[config.mk]
export PLATFORM = ihp-sg13g2
export DESIGN_NAME = memory_access
export DESIGN_NICKNAME = d
export VERILOG_FILES = /design/src/rtl/memory_access.sv
export SDC_FILE = /design/constraint.sdc
export NUM_CORES = 1
export LEC_CHECK = 0
export BUFFER_PORTS_ARGS = -buffer_cell sg13g2_buf_2
export CAP_MARGIN = 10
export CELL_PAD_IN_SITES_DETAIL_PLACEMENT = 0
export CELL_PAD_IN_SITES_GLOBAL_PLACEMENT = 1
export CORE_ASPECT_RATIO = 0.75
export CORE_UTILIZATION = 37
export CTS_CLUSTER_DIAMETER = 100
export DETAILED_ROUTE_END_ITERATION = 10
export PLACE_DENSITY = 0.92
export SETUP_SLACK_MARGIN = 0.3
export SLEW_MARGIN = 25
export SYNTH_ARGS = -nofsm -noshare
export SYNTH_HDL_FRONTEND = slang
export SYNTH_SLANG_ARGS = --single-unit
[constraint.sdc]
create_clock -name clk -period 1.6 [get_ports clk]
set_input_delay 0.08 -clock clk [delete_from_list [all_inputs] [get_ports clk]]
set_output_delay 0.08 -clock clk [all_outputs]
set_load 0.05 [all_outputs]
[src/rtl/memory_access.sv]
// MEM stage of the 5-stage RISC-V pipeline: issues byte/half/word loads and stores
// over a req/ack data-memory port, formats load data and owns the MEM/WB register.
module memory_access #(
   parameter int REG_WIDTH = 32,
   parameter int REG_COUNT = 32,
   parameter int REG_BITS  = $clog2(REG_COUNT)
) (
   input  logic                              clk,
   input  logic                              rstn,
   input  logic                              ex_valid,
   input  logic                              ex_write_en,
   input  logic [REG_BITS-1:0]               ex_write_reg,
   input  logic [REG_WIDTH-1:0]              ex_alu_out,
   input  logic [REG_WIDTH-1:0]              ex_store_data,
   input  logic [REG_WIDTH-1:0]              ex_return_pc,
   input  logic [1:0]                        ex_write_src_sel,
   input  logic                              ex_mem_read,
   input  logic                              ex_mem_write,
   input  logic [2:0]                        ex_funct3,
   output logic                              mem_stall,
   output logic                              dmem_req,
   output logic                              dmem_we,
   output logic [REG_WIDTH-1:0]              dmem_addr,
   output logic [REG_WIDTH-1:0]              dmem_wdata,
   output logic [3:0]                        dmem_be,
   input  logic                              dmem_ack,
   input  logic [REG_WIDTH-1:0]              dmem_rdata,
   output logic                              misalign_err,
   output logic [REG_BITS+3*REG_WIDTH+2:0]   mem_wb_reg
);

   typedef enum logic [0:0] {
      IDLE = 1'b0,
      WAIT = 1'b1
   } state_t;

   // Size/alignment legality of a memory access; stores have no unsigned forms.
   function automatic logic access_legal(input logic [2:0] f3,
                                         input logic [1:0] off,
                                         input logic       is_store);
      logic ok;
      case (f3)
         3'b000:  ok = 1'b1;
         3'b100:  ok = ~is_store;
         3'b001:  ok = ~off[0];
         3'b101:  ok = ~is_store & ~off[0];
         3'b010:  ok = (off == 2'b00);
         default: ok = 1'b0;
      endcase
      return ok;
   endfunction

   state_t                          state_r;
   state_t                          state_next_s;
   logic [1:0]                      offset_s;
   logic                            is_mem_s;
   logic                            legal_s;
   logic                            illegal_s;
   logic                            mem_op_s;
   logic                            stall_s;
   logic [REG_WIDTH-1:0]            shifted_s;
   logic [REG_WIDTH-1:0]            read_data_s;
   logic [REG_WIDTH-1:0]            wdata_s;
   logic [3:0]                      be_s;
   logic                            misalign_r;
   logic [REG_BITS+3*REG_WIDTH+2:0] mem_wb_r;

   assign offset_s  = ex_alu_out[1:0];
   assign is_mem_s  = ex_mem_read | ex_mem_write;
   // Non-memory instructions count as legal so their write_en passes through.
   assign legal_s   = ~is_mem_s | access_legal(ex_funct3, offset_s, ex_mem_write);
   assign illegal_s = ex_valid & is_mem_s & ~legal_s;
   assign mem_op_s  = ex_valid & is_mem_s & legal_s;
   assign stall_s   = mem_op_s & ~dmem_ack & rstn;

   assign dmem_req     = mem_op_s & rstn;
   assign mem_stall    = stall_s;
   assign dmem_we      = ex_mem_write;
   assign dmem_addr    = {ex_alu_out[REG_WIDTH-1:2], 2'b00};
   assign dmem_wdata   = wdata_s;
   assign dmem_be      = be_s;
   assign misalign_err = misalign_r;
   assign mem_wb_reg   = mem_wb_r;
   assign shifted_s    = dmem_rdata >> {offset_s, 3'b000};

   // Store lane replication and byte-enable generation.
   always_comb begin
      wdata_s = {REG_WIDTH{1'b0}};
      be_s    = 4'b0000;
      if (ex_mem_write) begin
         case (ex_funct3)
            3'b000: begin
               wdata_s = {4{ex_store_data[7:0]}};
               be_s    = 4'b0001 << offset_s;
            end
            3'b001: begin
               wdata_s = {2{ex_store_data[15:0]}};
               be_s    = 4'b0011 << {offset_s[1], 1'b0};
            end
            3'b010: begin
               wdata_s = ex_store_data;
               be_s    = 4'b1111;
            end
            default: begin
               wdata_s = {REG_WIDTH{1'b0}};
               be_s    = 4'b0000;
            end
         endcase
      end else begin
         wdata_s = {REG_WIDTH{1'b0}};
         be_s    = 4'b0000;
      end
   end

   // Load data alignment and sign/zero extension.
   always_comb begin
      read_data_s = {REG_WIDTH{1'b0}};
      if (ex_mem_read) begin
         case (ex_funct3)
            3'b000:  read_data_s = {{(REG_WIDTH-8){shifted_s[7]}}, shifted_s[7:0]};
            3'b100:  read_data_s = {{(REG_WIDTH-8){1'b0}}, shifted_s[7:0]};
            3'b001:  read_data_s = {{(REG_WIDTH-16){shifted_s[15]}}, shifted_s[15:0]};
            3'b101:  read_data_s = {{(REG_WIDTH-16){1'b0}}, shifted_s[15:0]};
            3'b010:  read_data_s = shifted_s;
            default: read_data_s = {REG_WIDTH{1'b0}};
         endcase
      end else begin
         read_data_s = {REG_WIDTH{1'b0}};
      end
   end

   // Access FSM next state; a dropped request also returns to IDLE.
   always_comb begin
      state_next_s = state_r;
      case (state_r)
         IDLE: begin
            if (mem_op_s && !dmem_ack) begin
               state_next_s = WAIT;
            end else begin
               state_next_s = IDLE;
            end
         end
         WAIT: begin
            if (dmem_ack || !mem_op_s) begin
               state_next_s = IDLE;
            end else begin
               state_next_s = WAIT;
            end
         end
         default: state_next_s = IDLE;
      endcase
   end

   // Access FSM state register.
   always_ff @(posedge clk or negedge rstn) begin
      if (!rstn) begin
         state_r <= IDLE;
      end else begin
         state_r <= state_next_s;
      end
   end

   // Sticky misalignment/illegal-access flag, cleared only by reset.
   always_ff @(posedge clk or negedge rstn) begin
      if (!rstn) begin
         misalign_r <= 1'b0;
      end else if (illegal_s) begin
         misalign_r <= 1'b1;
      end
   end

   // MEM/WB pipeline register; bubbles while stalled or without a valid instruction.
   always_ff @(posedge clk or negedge rstn) begin
      if (!rstn) begin
         mem_wb_r <= '0;
      end else if (stall_s || !ex_valid) begin
         mem_wb_r <= '0;
      end else begin
         mem_wb_r <= {ex_write_en & legal_s, ex_write_reg, ex_alu_out,
                      read_data_s, ex_return_pc, ex_write_src_sel};
      end
   end

endmodule

# == Word-level counts from Yosys, hierarchy flattened ==
# Index checks and enable logic that the tools add are counted.
# W data, S select, Z words.
# classes
n_eq_ne,4
bitwise,15
n_reduce_logical,4
shifts,3
mux,8
# ops
cell,n
$pmux W32 S5,1
$mux W104,1
$pmux W32 S3,1
$mux W32,2
$shr A32 B5 Y32,1
$pmux W4 S3,1
$and A1 B1 Y1,8
$eq A3 B3 Y1 const B,2
$not A1 Y1,5
$pmux W1 S5,1
$mux W4,1
$shl A1 B2 Y4 const A,1
$shl A2 B2 Y4 const A,1
$eq A3 B1 Y1 const B,1
$eq A3 B2 Y1 const B,1
$logic_not A3 Y1,1
$logic_not A2 Y1,1
$or A1 B1 Y1,2
$logic_not A1 Y1,1
$logic_or A1 B1 Y1,1
# totals
out_inout_bits,176
inputBits,145
register_bits,105

# == Longest topological paths before layout ==
# Gate-level depths: netlist (run 1).
# depth
ltp_word,9
ltp_mapped,7
depth_no_buf,4

# == Worst setup path before layout (run 1) ==
# OpenSTA, ideal clock, no wires.
# synth_timing
kind,input-to-output
startpoint,input port ex_funct3[1]
endpoint,output port dmem_wdata[14]
path_stages,6
path_buffers,3
slack_ns,0.525
t_arrival_ns,0.995
required_ns,1.520
cell_sequence,buf_2 > inv_1 > buf_1 > buf_1 > nand2_1 > a21oi_1
# synth_via
elab_chain_cells,3
# synth_rtl
item,line_no,rtl
"start, declared",19,"input logic [2:0] ex_funct3,"
"$eq A3 B2 Y1, or another cell as far along",91,case (ex_funct3)
$pmux W32 S3 *,91,
$mux W32 *,90,if (ex_mem_write) begin
"end, declared",24,"output logic [REG_WIDTH-1:0] dmem_wdata,"
# Every way passes the cells marked *; elsewhere a longest branch is shown, timed or not.

# == Final worst setup path (run 1) ==
# layout_timing
startpoint,input port ex_funct3[0]
endpoint,output port dmem_wdata[27]
# The elaborated chain is that of the path after synthesis.

==> results.cfg, run 1 <==
[clocking]
clk_latency_ns = 0.29
cts_tree = built
clock-sinks = 105
cts_root_buffer = buf_8
numCtsBuffers = 17
cts_setup_buffers = 0
clk_pin_slew_ns = 0.03
cts_max_level = 4
cts_buffer_depth = 2

[flow_run]
max_cap_viol_count = 0

[worst_setup_path]
rrSetupSlack_ns = 1.21
crit_path_start_kind = primary input
reg2reg_from = misalign_err
cp.required_ns = 1.52
reg2reg_to = misalign_err
criticalPathCategory = in -> out
cp.arrival_ns = 1.12
r2r_cells = 1
path_max_fanout = 8
endpoint_kind = output port

[synthesis]
ys.warnings.count = 1
synth.distinct_cells = 27
syn_area_um2 = 9080
synth-seq-cells = 105
synthCells = 540
syn_avg_cell_area_um2 = 16.8
synthFlopType = dfrbpq_1
ys_seq_area_frac = 0.566

[detailed_routing]
wl_per_cell_um = 29.5
dr_wl_metal3_mm = 12.7
wl_metal2_mm = 14.8
antenna_left = 0
firstDrtPassIters = 4
drtIter0Drc = 212
num_vias = 4892
drc = 0
dr_wl_metal4_um = 564
post_drt_via_cell_ratio = 5.13
drt-total-wl_mm = 28.1

[layout]
fill_cells = 1239
final_common_cell = buf_2
syn_to_final_growth_pct = 52.2
fin_util = 0.579
layout-drive-gt1-share = 0.367
most-common-layout-cells = buf_2, dfrbpq_1, nor2_1, inv_1, dlygate4sd3_1
fin_nets = 1094
diodes = 0
largest_reg_flops = 104

[hold_path]
hp-class = in -> reg
worstHoldPathCells = 3
holdPathEnd = mem_wb_reg[41]
hp-start = ex_mem_read

[placed_design]
portBuffers = 318
hpwlAfterDp_mm = 20.9
place_ws_ns = 0.181
gp_congestion = 0.609

[sta]
hold_violations = 0
finalWorstSetupSlack_ns = 0.397
fin_tns_setup_ns = 0
hold-worst-slack_ns = 0.0697
finalSetupViolCount = 0
worst_pin_slew_ns = 0.457
drv_fanout = 1
rsz0062_at_grt = no
relSlewSlack = 0.818
fmax_mhz = 832
finalCritPeriodShare = 0.752
period_needed_ns = 1.20
slew_violations = 0
finalClockSkew_ns = 0

[global_route]
grt_max_degree = 17
grt_pass1_vias = 5065
antenna_found_initial = 0
grt_overflow_total = 0
grt_pass1_wl_mm = 39.4
grt_use_total = 0.0973

[floorplan]
num_rows = 35
start_util = 0.380
die_y_um = 171
ios = 321
nWellTaps = 0
fp.dieArea_um2 = 36800
chipWidth_um = 216
core-area_um2 = 23900

[run_status]
outcome = finished, violations left
violations = fanout limit

[pwr]
finalPower_mw = 7.07
peakVddDrop_mv = 14.0
p_leak_nw = 749
powerDensity_nw_per_um2 = 512
-- report_power, final --
group          internal, mW  switching (mW)
clock                  1.51           0.763
sequential             3.68          0.0197
combinational         0.429           0.673
total                  5.62            1.46
-- critical path, cell delays in order --
cell and delay (ns):
buf_2 0.10, buf_2 0.13, buf_2 0.14, nor2_2 0.16, buf_1 0.17, nand2_1 0.08
a21oi_1 0.10, buf_2 0.17
-- stage by stage --
| stage | instances | area [um^2] |
|---|---|---|
| floorplan | 541 | 9090 |
| global placement | 851 | 11700 |
| detailed placement | 851 | 11700 |
| CTS | 953 | 13800 |
| global route | 954 | 13800 |
| finish | 954 | 13800 |
-- routing by layer --
metal	part of all wire	vias up	global-route usage
Metal5	0.0017	-	0.000673
Metal4	0.020	2	0.00457
Metal3	0.45	98	0.157
Metal2	0.53	2225	0.236
Metal1	-	2567	-
-- worst max path at each step --
| stage | from | end | slack, ns | depth (start not counted) |
|---|---|---|---|---|
| 4_1_cts | ex_funct3[0] | dmem_wdata[9] | 0.37 | 8 |
| 2_1_floorplan | ex_funct3[1] | dmem_wdata[14] | 0.53 | 6 |
| 5_1_grt | ex_funct3[0] | dmem_wdata[24] | 0.31 | 8 |
| 3_5_place_dp | ex_alu_out[0] | mem_wb_reg[49] | 0.18 | 7 |
| 3_3_place_gp | ex_alu_out[0] | mem_wb_reg[43] | 0.20 | 7 |
| 6_report | ex_funct3[0] | dmem_wdata[27] | 0.40 | 8 |
-- area by class of cell --
cell class	instances	area [um^2]	area share
inverters	75	408	0.0295
clock inverters	7	38.1	0.00276
tie cells	2	14.5	0.00105
clock buffers	17	749	0.0542
multi-input cells	291	2830	0.205
flip-flops and latches	105	5140	0.372
repair buffers	457	4640	0.335
-- synthesized netlist by cell type (all sizes together), types with 2 or more instances --
master  number  area, um^2
a21oi       28         254
mux2        32         581
nand2b       2        18.1
nor2b       15         136
dfrbpq     105        5140
and2         9        81.6
nand3b       2        25.4
inv         75         408
nor4         2        43.5
buf         68         691
mux4         2        76.2
nor2       101         755
nor3        11        99.8
nand2       41         298
a22oi       17         184
o21ai       23         209
-- repair_timing --
| action | 4_1_cts | 5_1_grt |
|---|---|---|
| hold endpoints to repair | 78 | 2 |
| gates resized for setup | 1 | 1 |
| hold buffers | 78 | 1 |
| setup endpoints to repair | 13 | 5 |
-- kinds of logic (layout without fill, tap and decap cells) --
| kind of cell | Yosys count | count (layout) | share of synthesized area |
|---|---|---|---|
| multiplexers | 34 | 34 | 0.0723 |
| flip-flops | 105 | 105 | 0.566 |
| AO/OA/AOI/OAI | 70 | 70 | 0.0743 |
| buffers and inverters | 143 | 556 | 0.121 |
| other | 1 | 2 | 0.000799 |
| AND/OR/NAND/NOR | 187 | 187 | 0.165 |
No activity file was read; power rests on OpenSTA's default activity.
==> run 2: changes to the inputs <==
--- a/config.mk
+++ b/config.mk
@@ -5,15 +5,16 @@
 export SDC_FILE = /design/constraint.sdc
 export NUM_CORES = 1
 export LEC_CHECK = 0
+export ABC_AREA = 1
 export BUFFER_PORTS_ARGS = -buffer_cell sg13g2_buf_2
 export CAP_MARGIN = 10
 export CELL_PAD_IN_SITES_DETAIL_PLACEMENT = 0
 export CELL_PAD_IN_SITES_GLOBAL_PLACEMENT = 1
 export CORE_ASPECT_RATIO = 0.75
-export CORE_UTILIZATION = 37
+export CORE_UTILIZATION = 30
 export CTS_CLUSTER_DIAMETER = 100
 export DETAILED_ROUTE_END_ITERATION = 10
-export PLACE_DENSITY = 0.92
+export PLACE_DENSITY = 0.82
 export SETUP_SLACK_MARGIN = 0.3
 export SLEW_MARGIN = 25
 export SYNTH_ARGS = -nofsm -noshare
==> constraint.sdc (replaced) <==
create_clock -name clk -period 1.1 [get_ports clk]
set_input_delay 0.055 -clock clk [delete_from_list [all_inputs] [get_ports clk]]
set_output_delay 0.055 -clock clk [all_outputs]
set_load 0.05 [all_outputs]
==> results.cfg, run 2 <==
[clocking]
clk_latency_ns = 0.29
clk_pin_slew_ns = 0.03
numCtsBuffers = 17
cts_tree = built
cts_root_buffer = buf_8
cts_max_level = 4
clock-sinks = 105
cts_buffer_depth = 2

[worst_setup_path]
path_max_fanout = 7
cp.arrival_ns = 0.83
r2r_cells = 1
crit_path_start_kind = primary input
criticalPathCategory = in -> out
endpoint_kind = output port
cp.required_ns = 1.04

[hold_path]
hp-class = in -> reg
worstHoldPathCells = 3

[sta]
finalCritPeriodShare = 0.802
hold_violations = 0
drv_fanout = 1
relSlewSlack = 0.797
finalSetupViolCount = 0
fmax_mhz = 1130
finalWorstSetupSlack_ns = 0.218
rsz0062_at_grt = yes
slew_violations = 0
period_needed_ns = 0.882
finalClockSkew_ns = 0
worst_pin_slew_ns = 0.509

[floorplan]
chipWidth_um = 229
die_y_um = 181
core-area_um2 = 27900
num_rows = 38
nWellTaps = 0
fp.dieArea_um2 = 41500
start_util = 0.305
ios = 321

[synthesis]
ys.warnings.count = 1
synth.distinct_cells = 21
synth-seq-cells = 105
yosysMostFrequentCell = dfrbpq_1
synthCells = 485
synthFlopType = dfrbpq_1
synthTopCellsByCount = dfrbpq_1, nand2_1, nor2b_1
synth_area_leader_cell = dfrbpq_1
syn_area_um2 = 8510
synth_top_cell_area_share = 0.605
ys_seq_area_frac = 0.605
synth_area_leaders = dfrbpq_1, nor2b_1, nand2_1
syn_avg_cell_area_um2 = 17.5

[detailed_routing]
wl_metal2_mm = 17.8
drtIter0Drc = 335
dr_wl_metal4_um = 953
antenna_left = 0
post_drt_via_cell_ratio = 5.32
wl_per_cell_um = 31.4
firstDrtPassIters = 5
dr_wl_metal3_mm = 11.6
drt-total-wl_mm = 30.3
drc = 0
num_vias = 5147

[layout]
largest_reg_flops = 104
layout-drive-gt1-share = 0.531
syn_to_final_growth_pct = 87.1
fill_cells = 1415
fin_area_um2 = 15900
diodes = 0
most-common-layout-cells = buf_2, dfrbpq_1, dlygate4sd3_1, nand2_1, buf_8
final_cells = 967
final_common_cell = buf_2
fin_nets = 1107

[pwr]
finalPower_mw = 10.6
peakVddDrop_mv = 12.2
p_leak_nw = 933
powerDensity_nw_per_um2 = 669

[run_status]
outcome = finished, violations left
violations = fanout limit

[placed_design]
numPlacedInstances = 832
portBuffers = 318
placed_area_um2 = 11900
place_ws_ns = -0.0367
gp_congestion = 0.596
hpwlAfterDp_mm = 22.4

[global_route]
grt_overflow_total = 0
grt_use_total = 0.0910
grt_max_degree = 17
antenna_found_initial = 0
grt_pass1_wl_mm = 42.1
grt_pass1_vias = 5328

[flow_run]
max_cap_viol_count = 0
-- run 2: cell type report --
type,count,area (um^2),share of cell area
sequential,105,5140,0.323
tie,2,14.5,0.000912
clock inverter,7,38.1,0.00239
inverter,15,107,0.00673
multi-input combinational,305,3170,0.199
clock buffer,17,749,0.0471
timing repair buffer,516,6690,0.420
-- run 2: report_power, final --
group | internal [mW] | total (mW) | switching, mW
registers | 5.34 | 5.37 | 0.0293
logic | 0.916 | 1.97 | 1.05
clock network | 2.19 | 3.30 | 1.11
total | 8.45 | 10.6 | 2.19
-- run 2: metrics by stage --
step                hold WS (ns)  setup TNS [ns]   util
global route              0.0254               0  0.571
CTS                      0.00214               0  0.531
global placement           0.209        -0.00210  0.426
floorplan                  0.144               0      -
detailed placement         0.209          -0.538  0.426
finish                    0.0329               0  0.571
-- run 2: cells by family after synthesis --
| group | synth area share |
|---|---|
| AOI/OAI and AO/OA | 0.0955 |
| buffers and inverters | 0.0832 |
| DFF | 0.605 |
| other | 0.000853 |
| and+or+nand+nor | 0.216 |
-- run 2: routing by layer --
layer   part of all wire  vias to the layer above  GRT usage
Metal1                 -                     2591          -
Metal2              0.59                     2419      0.243
Metal3              0.38                      137      0.130
Metal4             0.031                        0    0.00165
Metal5                 0                        -          0
-- run 2: repair_timing --
item,CTS,global route
pin swaps,30,17
endpoints found under the hold margin,82,0
resized for setup,106,121
hold buffers,83,0
endpoints found under the setup margin,54,140
setup buffers,13,15
-- run 2: worst paths after layout --
kind                          startpoint               to  slack, ns
setup / recovery            ex_funct3[2]   dmem_wdata[27]       0.22
hold / removal             dmem_rdata[1]   mem_wb_reg[35]       0.03
setup reg to reg            misalign_err     misalign_err       0.71
hold reg to reg             misalign_err     misalign_err       0.29
max in group asynchronous           rstn  mem_wb_reg[102]       0.52
min in group asynchronous           rstn   mem_wb_reg[76]       0.10
-- run 2: worst max-delay path, stage by stage --
cell and delay [ns]:
buf_16 0.06, nor2_2 0.11, nand2_2 0.09, inv_4 0.07, buf_8 0.09, a22oi_1 0.12
a21oi_2 0.11, buf_8 0.11
==> run 3: changes to the inputs <==
==> constraint.sdc (replaced) <==
create_clock -name clk -period 0.8 [get_ports clk]
set_input_delay 0.04 -clock clk [delete_from_list [all_inputs] [get_ports clk]]
set_output_delay 0.04 -clock clk [all_outputs]
set_load 0.05 [all_outputs]
==> results.cfg, run 3 (synthesis gave the netlist of run 2 again) <==
[floorplan]
nWellTaps = 0
start_util = 0.305
ios = 321
fp.dieArea_um2 = 41500
num_rows = 38
chipWidth_um = 229
core-area_um2 = 27900
die_y_um = 181

[worst_setup_path]
crit_slowest_cell = o21ai_1
crit_end = dmem_be[0]
endpoint_kind = output port
reg2reg_to = misalign_err
cp.arrival_ns = 0.81
reg2reg_from = misalign_err
slowest_delay_ns = 0.15
crit_path_start_kind = primary input
r2r_cells = 1
crit_start = ex_funct3[1]
rrSetupSlack_ns = 0.40
path_max_fanout = 4
crit_chain = buf_16, nor2_2, buf_8, nand2_2, buf_1, o21ai_1, a21oi_2, nor2_2, buf_8
cp.required_ns = 0.76
criticalPathCategory = in -> out

[global_route]
grt_pass1_vias = 5579
grt_use_total = 0.0968
grt_max_degree = 17
antenna_found_initial = 0
grt_overflow_total = 0
grt_pass1_wl_mm = 44.9

[clocking]
numCtsBuffers = 17
cts_buffer_depth = 2
cts_root_buffer = buf_8
clock-sinks = 105
clk_latency_ns = 0.29
clk_pin_slew_ns = 0.03
cts_tree = built
cts_max_level = 4

[detailed_routing]
firstDrtPassIters = 4
antenna_left = 0
num_vias = 5193
drc = 0
drtIter0Drc = 359
drt-total-wl_mm = 31.6
wl_per_cell_um = 32.1
post_drt_via_cell_ratio = 5.27

[sta]
period_needed_ns = 0.852
fin_tns_setup_ns = -0.438
slew_violations = 0
relSlewSlack = 0.903
hold_violations = 0
rsz0062_at_grt = yes
worst_pin_slew_ns = 0.242
finalCritPeriodShare = 1.07
finalSetupViolCount = 29
fmax_mhz = 1170
finalClockSkew_ns = 0
drv_fanout = 1
finalWorstSetupSlack_ns = -0.0524

[pwr]
switchingPower_mw = 3.10
pwr-share-comb = 0.206
swShare = 0.204
clockPowerShare = 0.299
powerDensity_nw_per_um2 = 843
p_int_mw = 12.1
p_leak_nw = 878
peakVddDrop_mv = 37.6
pwr-share-seq = 0.495

[hold_path]
hp-start = dmem_rdata[3]
hp-class = in -> reg

[placed_design]
portBuffers = 318
gp_congestion = 0.611
place_ws_ns = -0.329
hpwlAfterDp_mm = 22.9

[layout]
fin_nets = 1125
layout-drive-gt1-share = 0.648
diodes = 0
largest_reg_flops = 104
final_common_cell = buf_2
syn_to_final_growth_pct = 112
most-common-layout-cells = buf_2, buf_8, dfrbpq_2, dlygate4sd3_1, nand2_1

[run_status]
violations = fanout limit, setup timing
outcome = finished, violations left

[flow_run]
max_cap_viol_count = 0
==> run 3: power groups by stage <==
stage | sequential [mW] | combinational (mW) | clock, mW
4_1_cts | 7.47 | 3.03 | 4.64
5_1_grt | 7.53 | 3.27 | 4.82
3_5_place_dp | 7.44 | 2.07 | 0
6_report | 7.52 | 3.14 | 4.54
2_1_floorplan | 7.84 | 0.861 | 0
3_3_place_gp | 7.44 | 2.06 | 0
==> run 3: repair_timing <==
| action | CTS | global route |
|---|---|---|
| endpoints found under the setup margin | 291 | 252 |
| gates resized for setup | 434 | 97 |
| hold endpoints to repair | 78 | 0 |
| pin swaps | 40 | 16 |
| hold buffers | 78 | 0 |
| setup buffers | 22 | 8 |
==> run 3: worst min-delay path by stage <==
stage                                end  depth (start not counted)
after floorplan            mem_wb_reg[0]                          1
after global placement    mem_wb_reg[17]                          2
after detailed placement  mem_wb_reg[17]                          2
after CTS                 mem_wb_reg[39]                          3
after global routing      mem_wb_reg[37]                          3
final                     mem_wb_reg[37]                          3
==> run 3: through the flow <==
| stage | hold slack, ns | std cells | util | area, um^2 | power (mW) |
|---|---|---|---|---|---|
| 6_report | 0.0324 | 985 | 0.647 | 18000 | 15.2 |
| 5_1_grt | 0.0314 | 985 | 0.647 | 18000 | 15.6 |
| 4_1_cts | 0.0170 | 977 | 0.633 | 17600 | 15.1 |
| 3_5_place_dp | 0.194 | 853 | 0.440 | 12200 | 9.51 |
| 3_3_place_gp | 0.193 | 853 | 0.440 | 12200 | 9.50 |
| 2_1_floorplan | 0.129 | 486 | - | 9110 | 8.70 |
==> run 3: per-layer routing <==
layer	global-route usage	vias to the layer above	routed length, um
Metal3	0.143	103	12500
Metal4	0.00103	0	803
Metal5	0	-	0
Metal2	0.254	2467	18300
Metal1	-	2623	-
==> run 3: worst max-delay path: cells and delay by family <==
kind,cells,cell delay (ns)
and+or+nand+nor,3,0.22
AOI/OAI and AO/OA,2,0.22
buffers and inverters,4,0.34
==> run 3: final cells by class <==
| cell class | count | area [um^2] |
|---|---|---|
| clock buffer | 17 | 749 |
| clock inverter | 7 | 38.1 |
| fill | 1249 | 9820 |
| inverter | 15 | 127 |
| multi-input combinational | 305 | 3230 |
| sequential | 105 | 5290 |
| tie | 2 | 14.5 |
| timing repair buffer | 534 | 8580 |
